## src/rtl/usr_pkg.sv

```systemverilog
// usr_pkg: shared types for the universal shift register.
//   usr_mode_e  - command opcode (3 bits, 111 reserved)
//   usr_state_e - sequencing FSM state
//   mode_illegal / mode_is_shift - opcode classification helpers
// Config macro: USR_ROTATE_EN. When undefined, ROR/ROL are classified as illegal.
package usr_pkg;

  typedef enum logic [2:0] {
    USR_HOLD = 3'd0,
    USR_SHR  = 3'd1,
    USR_SHL  = 3'd2,
    USR_LOAD = 3'd3,
    USR_ASR  = 3'd4,
    USR_ROR  = 3'd5,
    USR_ROL  = 3'd6,
    USR_RSVD = 3'd7
  } usr_mode_e;

  typedef enum logic [0:0] {
    USR_IDLE = 1'b0,
    USR_BUSY = 1'b1
  } usr_state_e;

  // Opcodes that complete immediately with an illegal pulse and leave q alone.
  function automatic logic mode_illegal(usr_mode_e m);
`ifdef USR_ROTATE_EN
    return m == USR_RSVD;
`else
    return (m == USR_RSVD) || (m == USR_ROR) || (m == USR_ROL);
`endif
  endfunction

  // Opcodes that take cmd_amt single-bit steps (legality checked separately).
  function automatic logic mode_is_shift(usr_mode_e m);
    return (m == USR_SHR) || (m == USR_SHL) || (m == USR_ASR) ||
           (m == USR_ROR) || (m == USR_ROL);
  endfunction

endpackage

```

## src/rtl/usr_step.sv

```systemverilog
// usr_step: combinational single-bit step of the shift register.
//   q          in  WIDTH  current register value
//   mode       in  3      step operation (usr_mode_e)
//   s_in_left  in  1      serial bit entering the LSB on SHL
//   s_in_right in  1      serial bit entering the MSB on SHR
//   q_next     out WIDTH  value after one step (q for non-shift modes)
// Config macro: USR_ROTATE_EN. When undefined, the rotate paths are not built.
module usr_step
  import usr_pkg::*;
#(
  parameter int WIDTH = 8
) (
  input  logic [WIDTH-1:0] q,
  input  usr_mode_e        mode,
  input  logic             s_in_left,
  input  logic             s_in_right,
  output logic [WIDTH-1:0] q_next
);

  always_comb begin
    q_next = q;
    case (mode)
      USR_SHR: q_next = {s_in_right, q[WIDTH-1:1]};
      USR_SHL: q_next = {q[WIDTH-2:0], s_in_left};
      USR_ASR: q_next = {q[WIDTH-1], q[WIDTH-1:1]};
`ifdef USR_ROTATE_EN
      USR_ROR: q_next = {q[0], q[WIDTH-1:1]};
      USR_ROL: q_next = {q[WIDTH-2:0], q[WIDTH-1]};
`endif
      default: q_next = q;
    endcase
  end

endmodule

```

## src/rtl/usr_param.sv

```systemverilog
// usr_param: parametrised universal shift register with command handshake.
// One accepted command loads, holds, shifts or rotates q by cmd_amt positions,
// one bit per clock, then pulses done (and illegal for reserved opcodes).
//   clk, rst_n   clock; synchronous active-low reset
//   cmd_valid/cmd_ready  command handshake, ready only in IDLE
//   cmd_mode, cmd_amt, d_in  command fields, sampled on accept only
//   s_in_left/s_in_right     serial inputs, sampled on every step edge
//   q            register contents
//   busy         high while further steps remain
//   done/illegal registered one-cycle completion pulses
// Config macro: USR_ROTATE_EN enables ROR/ROL; otherwise they act as reserved.
module usr_param
  import usr_pkg::*;
#(
  parameter  int WIDTH = 8,
  localparam int AMT_W = $clog2(WIDTH + 1)
) (
  input  logic             clk,
  input  logic             rst_n,
  input  logic             cmd_valid,
  output logic             cmd_ready,
  input  logic [2:0]       cmd_mode,
  input  logic [AMT_W-1:0] cmd_amt,
  input  logic [WIDTH-1:0] d_in,
  input  logic             s_in_left,
  input  logic             s_in_right,
  output logic [WIDTH-1:0] q,
  output logic             busy,
  output logic             done,
  output logic             illegal
);

  usr_state_e       state;
  usr_mode_e        mode_in, mode_q, step_mode;
  logic [AMT_W-1:0] remaining, amt_clamp;
  logic [WIDTH-1:0] q_step;

  assign mode_in   = usr_mode_e'(cmd_mode);
  assign cmd_ready = (state == USR_IDLE);
  assign busy      = (state == USR_BUSY);

  // Counts beyond WIDTH would only repeat work (or clear q), so clamp.
  assign amt_clamp = (cmd_amt > AMT_W'(WIDTH)) ? AMT_W'(WIDTH) : cmd_amt;

  // The first step happens on the accept edge using the live command mode;
  // later steps use the latched mode.
  assign step_mode = (state == USR_IDLE) ? mode_in : mode_q;

  usr_step #(.WIDTH(WIDTH)) u_step (
    .q          (q),
    .mode       (step_mode),
    .s_in_left  (s_in_left),
    .s_in_right (s_in_right),
    .q_next     (q_step)
  );

  always_ff @(posedge clk) begin
    if (!rst_n) begin
      state     <= USR_IDLE;
      q         <= '0;
      remaining <= '0;
      mode_q    <= USR_HOLD;
      done      <= 1'b0;
      illegal   <= 1'b0;
    end else begin
      done    <= 1'b0;
      illegal <= 1'b0;
      case (state)
        USR_IDLE: begin
          if (cmd_valid) begin
            if (mode_illegal(mode_in)) begin
              done    <= 1'b1;
              illegal <= 1'b1;
            end else if (mode_in == USR_LOAD) begin
              q    <= d_in;
              done <= 1'b1;
            end else if (!mode_is_shift(mode_in) || amt_clamp == '0) begin
              done <= 1'b1;
            end else begin
              q      <= q_step;
              mode_q <= mode_in;
              if (amt_clamp == AMT_W'(1)) begin
                done <= 1'b1;
              end else begin
                state     <= USR_BUSY;
                remaining <= amt_clamp - AMT_W'(1);
              end
            end
          end
        end
        USR_BUSY: begin
          q         <= q_step;
          remaining <= remaining - AMT_W'(1);
          if (remaining == AMT_W'(1)) begin
            state <= USR_IDLE;
            done  <= 1'b1;
          end
        end
        default: state <= USR_IDLE;
      endcase
    end
  end

endmodule

```

## config.mk

```make
export PLATFORM = asap7
export DESIGN_NAME = usr_param
export DESIGN_NICKNAME = d
export VERILOG_FILES = /design/src/rtl/usr_pkg.sv /design/src/rtl/usr_step.sv /design/src/rtl/usr_param.sv
export SDC_FILE = /design/constraint.sdc
export NUM_CORES = 1
export LEC_CHECK = 0
export ABC_AREA = 1
export BUFFER_PORTS_ARGS = -buffer_cell BUFx2_ASAP7_75t_R
export CAP_MARGIN = 20
export CELL_PAD_IN_SITES_DETAIL_PLACEMENT = 1
export CELL_PAD_IN_SITES_GLOBAL_PLACEMENT = 2
export CORE_MARGIN = 2.5
export CORE_UTILIZATION = 34
export CORNER = BC
export DETAILED_ROUTE_END_ITERATION = 8
export GPL_TIMING_DRIVEN = 0
export PLACE_DENSITY = 0.78
export SLEW_MARGIN = 30
export SYNTH_ARGS = -nofsm -noshare
export SYNTH_HDL_FRONTEND = slang
export SYNTH_SLANG_ARGS = --single-unit
```

## constraint.sdc

```tcl
# times in ps, capacitances in fF
create_clock -name clk -period 220 [get_ports clk]
set_input_delay 44 -clock clk [delete_from_list [all_inputs] [get_ports clk]]
set_output_delay 44 -clock clk [all_outputs]
set_load 1 [all_outputs]
```

==> results.json, run 1 <==
{
  "status": "finished clean",
  "synth_area_sq_um": 21.5,
  "dp_hpwl_um": 407,
  "first_pass_iters": 2,
  "overflow": 0,
  "drt_wl_total_um": 477,
  "finalInstanceArea_sq_um": 25.6,
  "power_uw": 348,
  "grt_pass1_vias": 1676,
  "cp.required_ps": 244,
  "cts_setup_buffers": 0,
  "tightest_slew_ps": 63.0,
  "fin_crit_sh_pct": 92.0,
  "period_minus_slack_ps": 202,
  "dieArea_sq_um": 168,
  "place_congestion": 0.519,
  "cts_made_buffers": 3,
  "slew_headroom_pct": 80.3,
  "die_w_um": 12.9,
  "portBuffers": 30,
  "fill_cells": 419,
  "ys_ff_latch": 18,
  "synth_cells": 190,
  "use_m2_pct": 6.74,
  "vias_per_cell": 5.74,
  "instances_no_fill": 280,
  "grt.total_usage_pct": 3.57,
  "htreeDepth": 1,
  "io_pins": 32,
  "fmax_mhz": 4940,
  "drt_first_iter_violations": 9,
  "synth.largest_area_cell": "DFFHQNx1",
  "dpl_cell_area_sq_um": 25.3,
  "finalSetupViolations": 0,
  "clk_transition_reported_paths_ps": 26,
  "setup_ws_ps": 17.7,
  "fp-row-count": 28,
  "route.vias.total": 1606,
  "placed_cells": 276,
  "rsz0062_at_grt": "no",
  "wl_m3_um": 233,
  "pre_cts_ws_ps": 15.2,
  "avgRoutedWirePerCell_um": 1.70,
  "finalHoldViolCount": 0,
  "yosysTopAreaCellShare_pct": 24.4,
  "setup_tns_ps": 0,
  "fp.dieH_um": 12.9,
  "synth_warnings": 1,
  "clock_skew_ps": 2.28,
  "ff2ff_path_depth": 6,
  "ys_seq_area_share_pct": 24.4,
  "critPathArrivalTime_ps": 226,
  "clock-sinks": 18,
  "wl_m4_um": 43,
  "drc": 0,
  "drv_cap": 0,
  "grt_max_degree": 11,
  "cts_tree": "built",
  "ant_nets": 0,
  "critical_path_class": "reg2reg",
  "nNetsFinal": 245,
  "m2Wirelength_um": 174,
  "synth_area_leaders": "DFFHQNx1 24%, AOI21x1 14%, OAI21x1 11%",
  "utilization_pct": 43.0,
  "min_path_type": "in2reg",
  "cts_hold_buf": 0,
  "coreArea_sq_um": 59.6,
  "p_leak_nw": 15.4,
  "grt-busiest-layer": "M3",
  "n_antenna_cell": 0,
  "power_density_nw_per_um2": 13600,
  "drv_slew": 0,
  "cts-root-buf": "BUFx2",
  "syn_nets": 210,
  "synth_cell_types": 22,
  "start_util_pct": 36.0,
  "clock_path_buffers": 2,
  "hold_ws_ps": 27.7,
  "cts_resized": 0,
  "path_max_fanout": 10,
  "grtUsagem3_pct": 7.29,
  "grt_pass1_wl_um": 774,
  "avgSynthCellArea_sq_um": 0.113,
  "m4_usage_pct": 1.88,
  "clkLatencyLatePin_ps": 34,
  "startpoint_type": "flop",
  "worstSetupEndpointType": "flop",
  "peakVddDrop_v": 0.00217,
  "syn2layout_area_growth_pct": 19.3,
  "worstHoldPathCells": 3,
  "drive_above_1_share_pct": 31.7
}
[registers in the layout (all words and copies together) (netlist names)]
signal,flops
done,1
mode_q,3
q,8
illegal,1
remaining,4
busy,1
[layout make-up]
class / instances / area, sq um / share of cell area, %
inverters: 26 / 1.18 / 4.61
clock buffers: 4 / 0.335 / 1.31
flip-flops and latches: 18 / 5.25 / 20.5
multi-input cells: 141 / 14.6 / 56.9
repair buffers: 30 / 2.19 / 8.53
plain buffers: 5 / 0.452 / 1.76
well taps: 56 / 1.63 / 6.37
[cell usage after synthesis]
cell type,instances
INVx1,23
INVx2,3
NAND3x1,1
BUFx6f,1
NAND2x2,1
DFFHQNx1,18
AOI21x1,26
AND3x1,8
AO21x1,11
NOR2x1,24
NOR3x2,1
NOR3x1,3
AND5x1,1
XOR2x2,1
XNOR2x2,1
NAND2x1,17
BUFx2,3
AND2x4,1
OA21x2,7
BUFx3,1
AND2x2,17
OAI21x1,21
[cell usage in the layout, fill, tap and decap left out, drive strengths merged]
| master | netlist | layout |
|---|---|---|
| AND2 | 18 | 18 |
| AND3 | 8 | 8 |
| AND5 | 1 | 1 |
| AO21 | 11 | 11 |
| AOI21 | 26 | 26 |
| BUF | 5 | 39 |
| DFFHQN | 18 | 18 |
| INV | 26 | 26 |
| NAND2 | 18 | 18 |
| NAND3 | 1 | 1 |
| NOR2 | 24 | 24 |
| NOR3 | 4 | 4 |
| OA21 | 7 | 7 |
| OAI21 | 21 | 21 |
| XNOR2 | 1 | 1 |
| XOR2 | 1 | 1 |
[per-layer routing]
metal,vias up,share of wire (%)
M7,-,0
M6,0,0
M5,2,5.2
M4,25,9.0
M3,46,49
M2,847,36
M1,686,-
[final timing paths]
kind                                   startpoint                         to  slack (ps)
worst max-delay path              busy$_SDFF_PN0_          q[3]$_SDFFE_PN0P_          18
worst min-delay path                        rst_n  remaining[2]$_SDFFE_PN0P_          28
worst max register to register    busy$_SDFF_PN0_          q[3]$_SDFFE_PN0P_          18
worst min register to register  q[0]$_SDFFE_PN0P_          q[0]$_SDFFE_PN0P_          47
[worst max-delay path, cell delays in order, from the launching register on]
cell and delay (ps):
DFFHQNx1 57, BUFx6f 25, OAI21x1 21, NOR3x1 39, NOR3x2 26, OAI21x1 12, AOI21x1 10
[report_power, final]
group          leakage [nW]  internal (mW)  switching, mW
combinational          12.3         0.0534         0.0810
sequential             2.94          0.135        0.00624
clock                 0.217         0.0295         0.0435
total                  15.4          0.218          0.131
[cells by family (layout without fill, tap and decap cells)]
family                 count (synthesis)  in the layout  share of synthesized area [%]
AND/OR/NAND/NOR                       74             74                           33.1
buffers and inverters                 31             65                           7.60
flip-flops                            18             18                           24.4
AO/OA/AOI/OAI                         65             65                           33.3
XOR/XNOR                               2              2                           1.49
Note: power is estimated with default switching activity, not from simulation.
==> run 2: changes to the inputs <==
--- a/config.mk
+++ b/config.mk
@@ -6,7 +6,7 @@
 export NUM_CORES = 1
 export LEC_CHECK = 0
 export ABC_AREA = 1
-export BUFFER_PORTS_ARGS = -buffer_cell BUFx2_ASAP7_75t_R
+export BUFFER_PORTS_ARGS = -buffer_cell BUFx4_ASAP7_75t_R
 export CAP_MARGIN = 20
 export CELL_PAD_IN_SITES_DETAIL_PLACEMENT = 1
 export CELL_PAD_IN_SITES_GLOBAL_PLACEMENT = 2
==> run 2 against run 1 <==
Critical path depth did not move. Non-clock buffer count is the same. Sequential share of layout area fell by 0.68 points. Setup slack worse by 0.98 ps.
==> results.json, run 2 (synthesized netlist as in run 1, its figures left out) <==
{
  "fmax_mhz": 4920,
  "setup_tns_ps": 0,
  "slew_headroom_pct": 80.4,
  "overflow": 0,
  "avgRoutedWirePerCell_um": 1.76,
  "largest_reg_flops": 8,
  "period_minus_slack_ps": 203,
  "grt_pass1_wl_um": 817,
  "fp-row-count": 28,
  "syn2layout_area_growth_pct": 23.4,
  "tightest_slew_ps": 62.7,
  "pre_cts_ws_ps": 12.7,
  "cts_tree": "built",
  "fin_crit_sh_pct": 92.4,
  "cts_hold_buf": 0,
  "reg2reg_to": "q[4]$_SDFFE_PN0P_",
  "grt_max_degree": 11,
  "dp_hpwl_um": 414,
  "placed_cells": 276,
  "clkLatencyLatePin_ps": 35,
  "vias_per_cell": 5.69,
  "drc": 0,
  "max_flop_register": "q",
  "grt.total_usage_pct": 3.76,
  "layout_commonest_cell": "BUFx4",
  "path_max_fanout": 10,
  "worstHoldPathCells": 3,
  "place_congestion": 0.519,
  "cts_resized": 0,
  "min_path_type": "in2reg",
  "clock-sinks": 18,
  "portBuffers": 30,
  "drive_above_1_share_pct": 31.7,
  "ant_nets": 0,
  "drv_slew": 0,
  "clock_skew_ps": 2.70,
  "grt_pass1_vias": 1703,
  "dieArea_sq_um": 168,
  "r2r_setup_slack_ps": 17,
  "cts_setup_buffers": 0,
  "finalHoldViolCount": 0,
  "ff_latch_area_sq_um": 5.25,
  "worstHoldStart": "rst_n",
  "fp.dieH_um": 12.9,
  "rsz0062_at_grt": "no",
  "p_leak_nw": 16.5,
  "finalSetupViolations": 0,
  "critPathArrivalTime_ps": 228,
  "route.vias.total": 1594,
  "startpoint_type": "flop",
  "top_regs": "q x8, remaining x4, mode_q x3",
  "peakVddDrop_v": 0.00253,
  "cp.required_ps": 244,
  "coreArea_sq_um": 59.6,
  "worstSetupEndpointType": "flop",
  "clk_transition_reported_paths_ps": 27,
  "critical_path_class": "reg2reg",
  "ff2ff_path_depth": 6,
  "cts-root-buf": "BUFx2",
  "first_pass_iters": 2,
  "nNetsFinal": 245,
  "multi_input_area_sq_um": 14.6,
  "hold_ws_ps": 27.2,
  "instances_no_fill": 280,
  "utilization_pct": 44.5,
  "start_util_pct": 36.0,
  "r2r_start": "busy$_SDFF_PN0_",
  "fill_cells": 412,
  "status": "finished clean",
  "clock_path_buffers": 2,
  "drt_wl_total_um": 492,
  "setup_ws_ps": 16.7,
  "n_antenna_cell": 0,
  "htreeDepth": 1,
  "cts_made_buffers": 3,
  "drv_cap": 0,
  "die_w_um": 12.9,
  "min_to": "remaining[2]$_SDFFE_PN0P_",
  "io_pins": 32,
  "drt_first_iter_violations": 26,
  "most-common-layout-cells": "30 x BUFx4, 26 x AOI21x1, 24 x NOR2x1, 23 x INVx1, 21 x OAI21x1",
  "power_density_nw_per_um2": 13500
}
-- run 2: cell count changes in the layout (fill, tap and decap cells not counted) --
cell,previous run,this run
BUFx2,36,6
BUFx4,0,30
-- run 2: worst max path at each step --
stage | startpoint | end | slack, ps | depth (start not counted)
2_1_floorplan | busy$_SDFF_PN0_ | q[0]$_SDFFE_PN0P_ | 33 | 8
3_3_place_gp | cmd_mode[2] | q[2]$_SDFFE_PN0P_ | 14 | 7
3_5_place_dp | cmd_mode[2] | q[2]$_SDFFE_PN0P_ | 13 | 7
4_1_cts | busy$_SDFF_PN0_ | q[4]$_SDFFE_PN0P_ | 14 | 6
5_1_grt | busy$_SDFF_PN0_ | q[2]$_SDFFE_PN0P_ | 4 | 8
6_report | busy$_SDFF_PN0_ | q[4]$_SDFFE_PN0P_ | 17 | 6
-- run 2: critical path, cell delays in order (launching register included) --
cell      delay [ps]
DFFHQNx1          57
BUFx6f            25
OAI21x1           21
NOR3x1            39
NOR3x2            26
OAI21x1           12
AOI21x1           10
-- run 2: area by class of cell --
class | count | area share (%)
well taps | 56 | 6.16
clock buffers | 4 | 1.27
repair buffers | 30 | 11.6
flip-flops and latches | 18 | 19.8
plain buffers | 5 | 1.71
multi-input cells | 141 | 55.1
inverters | 26 | 4.46
-- run 2: where the power goes --
| part | total [mW] | internal (mW) | switching, mW | leakage (nW) |
|---|---|---|---|---|
| Clock | 0.0740 | 0.0295 | 0.0445 | 0.217 |
| Combinational | 0.142 | 0.0606 | 0.0813 | 13.3 |
| Sequential | 0.141 | 0.135 | 0.00626 | 2.94 |
-- run 2: per-layer routing --
metal | global-route usage, % | wire, um | up-vias
M1 | - | - | 686
M2 | 7.27 | 173 | 842
M3 | 7.94 | 253 | 48
M4 | 1.95 | 49 | 18
M5 | 1.02 | 15 | 0
M6 | 0 | 0 | 0
M7 | 0 | 0 | -
-- run 2: metrics by stage --
| stage | power [mW] | area [sq um] |
|---|---|---|
| floorplan | 0.256 | 21.5 |
| global placement | 0.287 | 26.2 |
| detailed placement | 0.290 | 26.2 |
| CTS | 0.360 | 26.5 |
| global route | 0.370 | 26.5 |
| finish | 0.357 | 26.5 |
==> run 3: changes to the inputs <==
--- a/config.mk
+++ b/config.mk
@@ -5,7 +5,6 @@
 export SDC_FILE = /design/constraint.sdc
 export NUM_CORES = 1
 export LEC_CHECK = 0
-export ABC_AREA = 1
 export BUFFER_PORTS_ARGS = -buffer_cell BUFx4_ASAP7_75t_R
 export CAP_MARGIN = 20
 export CELL_PAD_IN_SITES_DETAIL_PLACEMENT = 1
@@ -15,7 +14,9 @@
 export CORNER = BC
 export DETAILED_ROUTE_END_ITERATION = 8
 export GPL_TIMING_DRIVEN = 0
+export HOLD_SLACK_MARGIN = 12.0
 export PLACE_DENSITY = 0.78
+export SKIP_LAST_GASP = 1
 export SLEW_MARGIN = 30
 export SYNTH_ARGS = -nofsm -noshare
 export SYNTH_HDL_FRONTEND = slang
==> run 3 against run 2 <==
Final cell count is 19% lower. Critical path depth rose by 1. Count of clock-buffer cells in the layout shrank 1. Hold slack better by 0.60 ps. Combinational power shrank 8%. Sequential power is 3% higher. Highest routed layer unchanged. Register-to-register slack gained 2 ps.
==> results.json, run 3 <==
{
  "overflow": 0,
  "io_pins": 32,
  "clock_skew_ps": 2.34,
  "fmax_mhz": 4970,
  "yosysTopAreaCellShare_pct": 29.1,
  "synth_warnings": 1,
  "synth_cell_types": 32,
  "clk_transition_reported_paths_ps": 22,
  "peakVddDrop_v": 0.00223,
  "ant_nets": 0,
  "clock_path_buffers": 2,
  "drv_slew": 0,
  "ys_ff_latch": 18,
  "vias_per_cell": 6.38,
  "slowest_stage": "DFFHQNx1",
  "slew_headroom_pct": 85.1,
  "async_flop_share_pct": 0,
  "r2r_start": "busy$_SDFF_PN0_",
  "drv_cap": 0,
  "synth.largest_area_cell": "DFFHQNx1",
  "status": "finished clean",
  "drt_wl_total_um": 446,
  "cts_hold_buf": 0,
  "finalHoldViolCount": 0,
  "drt_first_iter_violations": 45,
  "p_leak_nw": 15.0,
  "cts_tree": "built",
  "placed_cells": 225,
  "path_depth": 7,
  "fp-row-count": 26,
  "setup_tns_ps": 0,
  "syn_nets": 165,
  "most-common-layout-cells": "28 x BUFx4, 18 x DFFHQNx1, 16 x INVx1, 15 x AND2x2, 10 x OA211x2",
  "tightest_slew_ps": 47.8,
  "rsz0062_at_grt": "no",
  "dp_hpwl_um": 357,
  "r2r_setup_slack_ps": 19,
  "drc": 0,
  "syn2layout_area_growth_pct": 25.4,
  "drive_above_1_share_pct": 54.5,
  "path_max_fanout": 10,
  "route.vias.total": 1454,
  "top_regs": "q x8, remaining x4, mode_q x3",
  "finalSetupViolations": 0,
  "worstSetupEndpointType": "flop",
  "place_congestion": 0.540,
  "grt.total_usage_pct": 3.67,
  "portBuffers": 28,
  "fin_crit_sh_pct": 91.5,
  "cts_setup_buffers": 0,
  "max_flop_register": "q",
  "power_density_nw_per_um2": 14700,
  "critPathLaunch": "busy$_SDFF_PN0_",
  "critPathArrivalTime_ps": 235,
  "crit_path_max_incr_delay_ps": 50,
  "first_pass_iters": 4,
  "avgSynthCellArea_sq_um": 0.125,
  "start_util_pct": 35.6,
  "cts-root-buf": "BUFx2",
  "layout_commonest_cell": "BUFx4",
  "ys_seq_area_share_pct": 29.1,
  "instances_no_fill": 228,
  "endpoint": "q[2]$_SDFFE_PN0P_",
  "fp.dieH_um": 12.3,
  "cts_resized": 0,
  "synth_area_leaders": "DFFHQNx1 29%, AND2x2 7.3%, AO222x2 6.8%",
  "htreeDepth": 1,
  "yosys-top-cells-count": "18 x DFFHQNx1, 16 x INVx1, 15 x AND2x2",
  "synthFlopType": "DFFHQNx1",
  "synth_cells": 145,
  "utilization_pct": 44.6,
  "grt_max_degree": 11,
  "critPathTopFamily": "compound AO/OA/AOI/OAI gates",
  "dieArea_sq_um": 151,
  "critical_path_class": "reg2reg",
  "cts_made_buffers": 3,
  "cp_num_buf_inv": 2,
  "cp.required_ps": 253,
  "largest_reg_flops": 8,
  "clkLatencyLatePin_ps": 33,
  "ff2ff_path_depth": 7,
  "avgRoutedWirePerCell_um": 1.96,
  "die_w_um": 12.3,
  "min_path_type": "in2reg",
  "nNetsFinal": 198,
  "period_minus_slack_ps": 201,
  "synth_area_sq_um": 18.1,
  "coreArea_sq_um": 50.8,
  "startpoint_type": "flop",
  "clock-sinks": 18,
  "grt_pass1_vias": 1466,
  "synth.most_common_cell": "DFFHQNx1",
  "n_antenna_cell": 0,
  "reg2reg_to": "q[2]$_SDFFE_PN0P_",
  "grt_pass1_wl_um": 726,
  "cp_cell_sequence": "INVx3 > BUFx12f > NAND2x2 > OA211x2 > OA21x2 > AO222x2 > AO32x1"
}
==> run 3: cell count changes after synthesis, sizes merged, moves of 5 or more <==
| cell | previous run | this run |
|---|---|---|
| AOI21 | 26 | 1 |
| NOR2 | 24 | 4 |
| OAI21 | 21 | 2 |
| OA211 | 0 | 10 |
| AO32 | 0 | 9 |
| AO21 | 11 | 3 |
| NAND2 | 18 | 10 |
| AO222 | 0 | 7 |
| INV | 26 | 19 |
| AND4 | 0 | 5 |
| OR2 | 0 | 5 |
==> run 3: cell type report <==
type | instances | area [sq um]
multi-input cells | 100 | 11.0
well taps | 52 | 1.52
fillers | 346 | 28.1
plain buffers | 8 | 0.919
repair buffers | 28 | 2.86
inverters | 19 | 0.889
clock buffers | 3 | 0.219
flip-flops and latches | 18 | 5.25
==> run 3: through the flow <==
| step | power [mW] | setup WS [ps] | hold slack (ps) | area, sq um |
|---|---|---|---|---|
| final | 0.333 | 18.8 | 27.8 | 22.7 |
| after global routing | 0.345 | 13.3 | 27.5 | 22.7 |
| after CTS | 0.336 | 19.4 | 27.1 | 22.7 |
| after detailed placement | 0.282 | -7.91 | 56.0 | 22.4 |
| after global placement | 0.281 | -5.79 | 56.6 | 22.4 |
| after floorplan | 0.251 | 21.6 | 54.0 | 18.1 |
==> run 3: cells by family (layout without fill, tap and decap cells) <==
logic type	count (synthesis)	in the layout	share of synthesized area [%]
buffers and inverters	27	58	10.0
xor gates and xnor gates	5	5	4.44
DFF	18	18	29.1
AOI/OAI and AO/OA	44	44	30.8
and+or+nand+nor	51	51	25.7
==> run 3: how the worst min path moves through the flow <==
| stage | start | endpoint | slack, ps | cells past startpoint |
|---|---|---|---|---|
| global route | cmd_mode[0] | illegal$_SDFF_PP0_ | 28 | 2 |
| finish | cmd_mode[0] | illegal$_SDFF_PP0_ | 28 | 2 |
| CTS | cmd_mode[0] | illegal$_SDFF_PP0_ | 27 | 2 |
| floorplan | cmd_mode[2] | illegal$_SDFF_PP0_ | 54 | 2 |
| global placement | mode_q[1]$_SDFFE_PN0P_ | mode_q[1]$_SDFFE_PN0P_ | 57 | 2 |
| detailed placement | mode_q[1]$_SDFFE_PN0P_ | mode_q[1]$_SDFFE_PN0P_ | 56 | 2 |
==> run 3: metal layers <==
metal | wire length, um | GRT usage, %
M2 | 198 | 8.37
M3 | 185 | 6.41
M4 | 46 | 1.91
M5 | 15 | 1.27
M6 | 0 | 0
M7 | 0 | 0
==> run 3: report_power, final <==
group | leakage, nW | switching (mW) | internal [mW]
sequential | 2.94 | 0.00828 | 0.137
combinational | 11.9 | 0.0575 | 0.0738
clock | 0.130 | 0.0380 | 0.0187
total | 15.0 | 0.104 | 0.230
